===== src/rtl/cal_seq.sv =====
// cal_seq: calibration sweep sequencer (clk_sys domain).
// Steps the 6-bit calibration divider setting from a start value to a stop
// value. For each point it strobes cal_load, waits a settle interval, then
// holds cal_start for a dwell interval. Every output is a flop because
// cal_start and cal_para are consumed in the clk_dds domain.
module cal_seq #(
  parameter int DWELL_W  = 16,
  parameter int SETTLE_W = 8
) (
  input  logic                clk_sys,
  input  logic                rst_n,
  input  logic                seq_start,
  input  logic                seq_abort,
  input  logic [5:0]          para_first,
  input  logic [5:0]          para_last,
  input  logic [5:0]          para_step,
  input  logic [SETTLE_W-1:0] settle,
  input  logic [DWELL_W-1:0]  dwell,
  output logic [5:0]          cal_para,
  output logic                cal_load,
  output logic                cal_start,
  output logic                busy,
  output logic                done,
  output logic                aborted,
  output logic [5:0]          point_idx
);

  localparam logic [2:0] S_IDLE   = 3'd0;
  localparam logic [2:0] S_LOAD   = 3'd1;
  localparam logic [2:0] S_SETTLE = 3'd2;
  localparam logic [2:0] S_RUN    = 3'd3;
  localparam logic [2:0] S_NEXT   = 3'd4;
  localparam logic [2:0] S_FIN    = 3'd5;

  localparam logic [SETTLE_W-1:0] SETTLE_ZERO = {SETTLE_W{1'b0}};
  localparam logic [SETTLE_W-1:0] SETTLE_ONE  = {{(SETTLE_W-1){1'b0}}, 1'b1};
  localparam logic [DWELL_W-1:0]  DWELL_ZERO  = {DWELL_W{1'b0}};
  localparam logic [DWELL_W-1:0]  DWELL_ONE   = {{(DWELL_W-1){1'b0}}, 1'b1};

  // FSM state
  logic [2:0]          state_q,  state_d;
  // Shadow copies of the sweep configuration, frozen for the whole sweep
  logic [5:0]          last_q,   last_d;
  logic [5:0]          step_q,   step_d;
  logic [SETTLE_W-1:0] settle_q, settle_d;
  logic [DWELL_W-1:0]  dwell_q,  dwell_d;
  // Down-counters for the settle and dwell intervals
  logic [SETTLE_W-1:0] scnt_q,   scnt_d;
  logic [DWELL_W-1:0]  dcnt_q,   dcnt_d;
  // Current setting (doubles as the cal_para output flop) and point index
  logic [5:0]          cur_q,    cur_d;
  logic [5:0]          idx_q,    idx_d;
  // Output flops
  logic                load_q,   load_d;
  logic                start_q,  start_d;
  logic                busy_q,   busy_d;
  logic                done_q,   done_d;
  logic                abrt_q,   abrt_d;

  logic [6:0]          nxt_s;
  logic [DWELL_W-1:0]  dload_s;
  logic                abort_s;

  // Next-state, counter and output decode for the sweep sequencer
  always_comb begin
    state_d  = state_q;
    last_d   = last_q;
    step_d   = step_q;
    settle_d = settle_q;
    dwell_d  = dwell_q;
    scnt_d   = scnt_q;
    dcnt_d   = dcnt_q;
    cur_d    = cur_q;
    idx_d    = idx_q;
    abort_s  = 1'b0;

    // 7-bit sum so a step past 63 is visible in bit 6
    nxt_s = {1'b0, cur_q} + {1'b0, step_q};

    // RUN lasts dwell cycles, with dwell=0 behaving like dwell=1
    if (dwell_q == DWELL_ZERO) begin
      dload_s = DWELL_ZERO;
    end else begin
      dload_s = dwell_q - DWELL_ONE;
    end

    case (state_q)
      S_IDLE: begin
        if (seq_start) begin
          last_d   = para_last;
          step_d   = para_step;
          settle_d = settle;
          dwell_d  = dwell;
          cur_d    = para_first;
          idx_d    = 6'd0;
          state_d  = S_LOAD;
        end else begin
          state_d  = S_IDLE;
        end
      end
      S_LOAD: begin
        if (settle_q != SETTLE_ZERO) begin
          scnt_d  = settle_q - SETTLE_ONE;
          state_d = S_SETTLE;
        end else begin
          dcnt_d  = dload_s;
          state_d = S_RUN;
        end
      end
      S_SETTLE: begin
        if (scnt_q == SETTLE_ZERO) begin
          dcnt_d  = dload_s;
          state_d = S_RUN;
        end else begin
          scnt_d  = scnt_q - SETTLE_ONE;
        end
      end
      S_RUN: begin
        if (dcnt_q == DWELL_ZERO) begin
          state_d = S_NEXT;
        end else begin
          dcnt_d  = dcnt_q - DWELL_ONE;
        end
      end
      S_NEXT: begin
        if ((step_q == 6'd0) || nxt_s[6] || (nxt_s[5:0] > last_q)) begin
          state_d = S_FIN;
        end else begin
          cur_d   = nxt_s[5:0];
          idx_d   = idx_q + 6'd1;
          state_d = S_LOAD;
        end
      end
      S_FIN: begin
        state_d = S_IDLE;
      end
      default: begin
        state_d = S_IDLE;
      end
    endcase

    // Abort overrides any transition outside IDLE; cal_para and the index
    // stay frozen because cal_para may only move together with cal_load
    if ((state_q != S_IDLE) && seq_abort) begin
      state_d = S_IDLE;
      cur_d   = cur_q;
      idx_d   = idx_q;
      abort_s = 1'b1;
    end else begin
      abort_s = 1'b0;
    end

    // Outputs are decoded from the next state and registered
    load_d  = (state_d == S_LOAD);
    start_d = (state_d == S_RUN);
    done_d  = (state_d == S_FIN);
    abrt_d  = abort_s;
    // busy stays high through the aborted-pulse cycle
    busy_d  = (state_d != S_IDLE) || abort_s;
  end

  // State and output registers with synchronous active-low reset
  always_ff @(posedge clk_sys) begin
    if (!rst_n) begin
      state_q  <= S_IDLE;
      last_q   <= 6'd0;
      step_q   <= 6'd0;
      settle_q <= SETTLE_ZERO;
      dwell_q  <= DWELL_ZERO;
      scnt_q   <= SETTLE_ZERO;
      dcnt_q   <= DWELL_ZERO;
      cur_q    <= 6'd0;
      idx_q    <= 6'd0;
      load_q   <= 1'b0;
      start_q  <= 1'b0;
      busy_q   <= 1'b0;
      done_q   <= 1'b0;
      abrt_q   <= 1'b0;
    end else begin
      state_q  <= state_d;
      last_q   <= last_d;
      step_q   <= step_d;
      settle_q <= settle_d;
      dwell_q  <= dwell_d;
      scnt_q   <= scnt_d;
      dcnt_q   <= dcnt_d;
      cur_q    <= cur_d;
      idx_q    <= idx_d;
      load_q   <= load_d;
      start_q  <= start_d;
      busy_q   <= busy_d;
      done_q   <= done_d;
      abrt_q   <= abrt_d;
    end
  end

  assign cal_para  = cur_q;
  assign cal_load  = load_q;
  assign cal_start = start_q;
  assign busy      = busy_q;
  assign done      = done_q;
  assign aborted   = abrt_q;
  assign point_idx = idx_q;

endmodule


===== config.mk =====
export PLATFORM = ihp-sg13g2
export DESIGN_NAME = cal_seq
export DESIGN_NICKNAME = d
export VERILOG_FILES = /design/src/rtl/cal_seq.sv
export SDC_FILE = /design/constraint.sdc
export NUM_CORES = 1
export LEC_CHECK = 0
export ABC_AREA = 1
export ABC_CLOCK_PERIOD_IN_PS = 2900
export BUFFER_PORTS_ARGS = -buffer_cell sg13g2_buf_2
export CORE_ASPECT_RATIO = 1.25
export CORE_UTILIZATION = 55
export CTS_CLUSTER_DIAMETER = 200
export DETAILED_ROUTE_END_ITERATION = 7
export MAX_ROUTING_LAYER = Metal4
export PLACE_DENSITY = 0.88
export SYNTH_ARGS = -nofsm -noshare
export SYNTH_HDL_FRONTEND = slang
export SYNTH_SLANG_ARGS = --single-unit

===== constraint.sdc =====
create_clock -name clk_sys -period 2.9 [get_ports clk_sys]
set_clock_uncertainty 0.2 [all_clocks]
set_input_delay 0.29 -clock clk_sys [delete_from_list [all_inputs] [get_ports clk_sys]]
set_output_delay 0.29 -clock clk_sys [all_outputs]
set_load 0.02 [all_outputs]

==> metrics.csv, run 1 <==
metric,value,unit
switching part of the total,0.340,
switching power summed over all nets,0.00164,W
clock sink total,80,
"commonest cells after routing, fill and taps aside","85 x a21oi_1, 82 x o21ai_1, 80 x dfrbpq_1, 80 x tiehi, 73 x inv_1",
initial drt markers,288,
final weighted congestion in routability-driven placement,0.676,
signal arrival time at the worst endpoint,2480,ps
final hold slack,73.2,ps
CTS max path bufs,2,
CP Data Required Time,2920,ps
Inst Count DP,767,
share of the core filled with cells in the final layout,0.709,
area inside the core boundary,15200,um^2
share of the synthesized area in the top cell type,0.456,
Peak VDD IR,0.00746,V
CTS H-Tree Depth,4,
Routed WL per cell,22.2,um
number of storage elements in the synthesis netlist,80,
clock tree from TritonCTS,built,
setup violation total in the final timing report,0,
hold violation count in the final report,0,
worst min-delay path class,in -> reg,
number of buffers created by CTS,17,
Comb power frac,0.405,
WS Path Type,reg -> reg,
"top cells by area, synth","dfrbpq_1 46%, a21oi_1 9.0%, o21ai_1 8.6%",
routed wire length,18200,um
warnings from Yosys,1,
sequential share of power,0.449,
pin count of the biggest net entering global routing,17,
number of instances in the synthesized netlist,615,
dominant cell type by area after synthesis,dfrbpq_1,
Max transition margin,0.890,
first-pass detailed-route iteration total,5,
P_leak,348,nW
number of I/O port buffers,62,
"leading cell type in the layout, fill and taps excluded",a21oi_1,
via count of the first global-routing pass,4527,
synthesis-to-finish area growth,24.8,%
number of antenna violations at the first check in global routing,0,
final-layout fill cell count,708,
actual transition at the worst max-transition pin,276,ps
post-detailed-route count of antenna-violating nets,0,
power density over the cells,449,nW/um^2
Die Outline Area,25700,um^2
Internal,0.00318,W
count of nets after finishing,870,
setup repair after global routing missed its margin,false,
total routing resource utilization after global routing,0.138,
detailed placement HPWL,13300,um
Die Width,147,um
starting density of the core,0.568,
clock-pin slew on the worst setup and hold paths,30,ps
Post-CTS Setup Bufs,0,
# rows,36,
total vias in the final route,4790,
max-cap violations,0,
wire length of the first global-routing pass,29200,um
Critical Path Start Type,flip-flop,
Ports,63,
pins over their fanout limit,1,
clock latency on the worst-skew pair,340,ps
number of remaining DRC errors,0,
Highest Clock Rate,406,MHz
global-route congestion overflow total,0,
share of power burned in the clock network,0.145,
number of max-slew violations in the final report,0,
final setup TNS,0,ps
Post-Synthesis Mean Instance Area,14.0,um^2
Clock Tree Root,buf_4,
Crit. End Element,flip-flop,
post-synth cell types,29,
summed instance area of the synthesized netlist,8600,um^2
fraction of layout cells with a size suffix above 1,0.142,
post-route fraction of the period consumed by the critical path,0.850,
crit path max fanout,6,
violations in the final reports,fanout limit,
share of synthesized area occupied by flip-flops and latches,0.456,
hold buffer count at CTS,38,
count of antenna diodes in the layout,0,
total of cells resized after clock tree synthesis,0,
final worst path period need,2460,ps
number of vias per cell,5.83,
height of the die,175,um
number of tap instances,0,
Layout Cells excl Fill,822,
result of the run,"complete, but fails checks",
## cell type report
type                            count  area [um^2]  share of cell area
Sequential cell                    80         3920               0.365
Timing Repair Buffer              141         1480               0.138
Tie cell                           80          581              0.0541
Clock buffer                       17          392              0.0365
Inverter                           74          408              0.0380
Multi-Input combinational cell    430         3960               0.368
## critical path, stage by stage, from the launching register on
cell and delay [ps]:
dfrbpq_1 200, nor2_2 90, nand4_1 250, nor3_2 200
nand3_1 210, nor2_2 120, nand3_1 190, nand2b_2 190
nor2_2 80, nand3_1 200, buf_1 160, buf_1 130
nand3_1 60, a21oi_1 60
## synth_stat cells, drive strengths merged
| library cell | n |
|---|---|
| a22oi | 2 |
| o21ai | 82 |
| nor2 | 49 |
| nor2b | 26 |
| nand3 | 44 |
| nor4 | 5 |
| and2 | 2 |
| a21o | 3 |
| nor3 | 9 |
| mux2 | 1 |
| dfrbpq | 80 |
| nand2 | 87 |
| nand4 | 1 |
| a21oi | 85 |
| xnor2 | 14 |
| nand2b | 12 |
| xor2 | 8 |
| tiehi | 1 |
| inv | 74 |
| buf | 30 |
## through the flow
stage | power [W] | setup WS [ps] | instance area, um^2
final | 0.00482 | 436 | 10700
after global routing | 0.00512 | 240 | 10700
after CTS | 0.00480 | 485 | 10700
after detailed placement | 0.00405 | 512 | 9730
after global placement | 0.00396 | 627 | 9730
after floorplan | 0.00366 | 982 | 9180
## layer usage
metal	routed length, um	vias up	global-route usage
Metal1	-	2413	-
Metal2	10500	2179	0.286
Metal3	6530	198	0.127
Metal4	1200	0	0.00320
Metal5	0	-	-
## state kept, by name (all words and copies together), names as in the netlist
name / count
settle_q: 8
cal_start: 1
state_q: 3
aborted: 1
last_q: 6
busy: 1
done: 1
dcnt_q: 16
point_idx: 6
cal_load: 1
dwell_q: 16
scnt_q: 8
cal_para: 6
step_q: 6
## power groups by stage
stage / sequential (W) / combinational [W] / clock, W
3_3_place_gp: 0.00216 / 0.00180 / 0
3_5_place_dp: 0.00218 / 0.00188 / 0
5_1_grt: 0.00220 / 0.00217 / 0.000755
2_1_floorplan: 0.00216 / 0.00151 / 0
6_report: 0.00217 / 0.00195 / 0.000701
4_1_cts: 0.00216 / 0.00192 / 0.000709
## cell families (layout without fill, tap and decap cells)
logic type / Yosys count / in the layout / synth area share
XOR/XNOR: 22 / 22 / 0.0371
multiplexers: 1 / 1 / 0.00211
AND/OR/NAND/NOR: 235 / 235 / 0.238
other: 1 / 80 / 0.000844
flip-flops: 80 / 80 / 0.456
buffers and inverters: 104 / 232 / 0.0837
AO/OA/AOI/OAI: 172 / 172 / 0.183
## path summary, 6_finish.rpt
kind	cells after the start	startpoint	slack, ps	to
setup / recovery	13	dwell_q[0]$_SDFFE_PN0P_	440	dcnt_q[5]$_SDFFE_PN0P_
hold / removal	5	para_first[2]	70	cal_para[2]$_SDFFE_PN0P_
setup reg to reg	13	dwell_q[0]$_SDFFE_PN0P_	440	dcnt_q[5]$_SDFFE_PN0P_
hold reg to reg	2	last_q[0]$_SDFFE_PN0P_	110	last_q[0]$_SDFFE_PN0P_
(Power assumes the default switching activity.)
==> run 2, diff against run 1 <==
ABC_CLOCK_PERIOD_IN_PS = 2000   (was 2900)
CORE_UTILIZATION = 53   (was 55)
clock period = 2 ns   (was 2.9 ns; I/O delays follow)
==> metrics.csv, run 2 (synthesis gave the netlist of run 1 again) <==
metric,value,unit
max-cap violations,0,
actual transition at the worst max-transition pin,330,ps
P_leak,369,nW
power density over the cells,712,nW/um^2
clock latency on the worst-skew pair,300,ps
CP Data Required Time,1970,ps
DP Worst Slack,-65.4,ps
area of all sequential standard cells,3930,um^2
setup violation total in the final timing report,2,
pins over their fanout limit,1,
violations in the final reports,"fanout limit, setup timing",
Peak VDD IR,0.00854,V
final setup TNS,-28.6,ps
detailed placement HPWL,13500,um
worst min-delay path class,in -> reg,
number of tap instances,0,
Clock Tree Root,buf_8,
via count of the first global-routing pass,4772,
Multi-input gate area,3980,um^2
crit path max fanout,7,
post-detailed-route count of antenna-violating nets,0,
wire length on Metal3,7080,um
Die Outline Area,26400,um^2
number of I/O port buffers,62,
WS Path Type,reg -> reg,
number of max-slew violations in the final report,0,
clock tree from TritonCTS,built,
number of antenna violations at the first check in global routing,0,
Max transition margin,0.868,
setup repair after global routing missed its margin,true,
"leading cell type in the layout, fill and taps excluded",a21oi_1,
number of buffers created by CTS,17,
count of nets after finishing,905,
synthesis-to-finish area growth,33.6,%
Routed WL per cell,23.5,um
"crit path setup slack, layout",-20.4,ps
clock sink total,80,
area inside the core boundary,15800,um^2
Highest Clock Rate,495,MHz
clock-pin slew on the worst setup and hold paths,30,ps
Crit. End Element,flip-flop,
final-layout fill cell count,663,
final weighted congestion in routability-driven placement,0.664,
wire length of the first global-routing pass,30900,um
starting density of the core,0.543,
hold violation count in the final report,0,
Ports,63,
share of the core filled with cells in the final layout,0.725,
power after layout,0.00819,W
signal arrival time at the worst endpoint,1990,ps
count of antenna diodes in the layout,0,
pin count of the biggest net entering global routing,17,
Die Width,149,um
first-pass detailed-route iteration total,5,
"commonest cells after routing, fill and taps aside","85 x a21oi_1, 82 x o21ai_1, 80 x tiehi",
Critical Path Start Type,flip-flop,
final worst path period need,2020,ps
routed length on Metal2,10700,um
final hold slack,26.2,ps
result of the run,"complete, but fails checks",
routed wire length,20100,um
fraction of layout cells with a size suffix above 1,0.167,
# rows,37,
CTS H-Tree Depth,4,
number of remaining DRC errors,0,
CTS max path bufs,2,
Metal4 WL post-DR,2350,um
largest registers,"dcnt_q x16, dwell_q x16",
total vias in the final route,5087,
initial drt markers,372,
total routing resource utilization after global routing,0.144,
post-route fraction of the period consumed by the critical path,1.01,
number of vias per cell,5.94,
height of the die,177,um
global-route congestion overflow total,0,
[run 2: cell count changes in the layout (fill, tap and decap cells not counted)]
cell	before	now
dfrbpq_2	0	6
nand2_2	16	23
buf_4	1	4
buf_1	40	62
dfrbpq_1	80	74
buf_16	0	16
buf_2	63	68
nand2_1	71	64
buf_8	16	5
[run 2: routing by layer]
| layer | up-vias | global-route usage | share of wire |
|---|---|---|---|
| Metal5 | - | - | 0 |
| Metal4 | 0 | 0.0181 | 0.12 |
| Metal3 | 329 | 0.126 | 0.35 |
| Metal2 | 2261 | 0.292 | 0.53 |
| Metal1 | 2497 | - | - |
[run 2: final timing paths]
path | start | endpoint | slack [ps] | cells past startpoint
worst min register to register | settle_q[1]$_SDFFE_PN0P_ | settle_q[1]$_SDFFE_PN0P_ | 110 | 2
worst min-delay path | para_first[3] | cal_para[3]$_SDFFE_PN0P_ | 30 | 5
worst max-delay path | dcnt_q[1]$_SDFFE_PN0P_ | point_idx[0]$_SDFFE_PN0P_ | -20 | 14
worst max register to register | dcnt_q[1]$_SDFFE_PN0P_ | point_idx[0]$_SDFFE_PN0P_ | -20 | 14
[run 2: worst max-delay path, cell delays in order, from the launching register on]
cell	delay (ps)
dfrbpq_2	190
nor3_2	100
nand3_1	150
nor3_2	110
nand3_1	130
nor3_2	120
nand3_1	130
nand2_2	70
nand3_1	170
nor2b_2	100
buf_2	100
nand2_2	80
buf_8	110
nand2_2	30
nor2b_2	100
[run 2: timing repair]
item,in CTS,in global routing
gates resized for setup,8,23
setup endpoints to repair,13,29
hold buffers,38,0
endpoints found under the hold margin,41,0
setup buffers,4,13
pin swaps,6,13
[run 2: where the power goes]
part / internal (W) / total (W) / switching [W]
combinational: 0.00141 / 0.00333 / 0.00192
clock: 0.00120 / 0.00170 / 0.000506
sequential: 0.00289 / 0.00315 / 0.000260
total: 0.00549 / 0.00819 / 0.00269
[run 2: per-stage QoR]
step / instances / cell area [um^2]
6_report: 857 / 11500
5_1_grt: 857 / 11500
4_1_cts: 844 / 11300
3_5_place_dp: 785 / 9870
3_3_place_gp: 785 / 9870
2_1_floorplan: 694 / 9180
[run 2: cell type report]
class,count,area share
Multi-Input combinational cell,430,0.346
Sequential cell,80,0.342
Tie cell,80,0.0505
Timing Repair Buffer,176,0.160
Clock buffer,17,0.0652
Inverter,74,0.0355
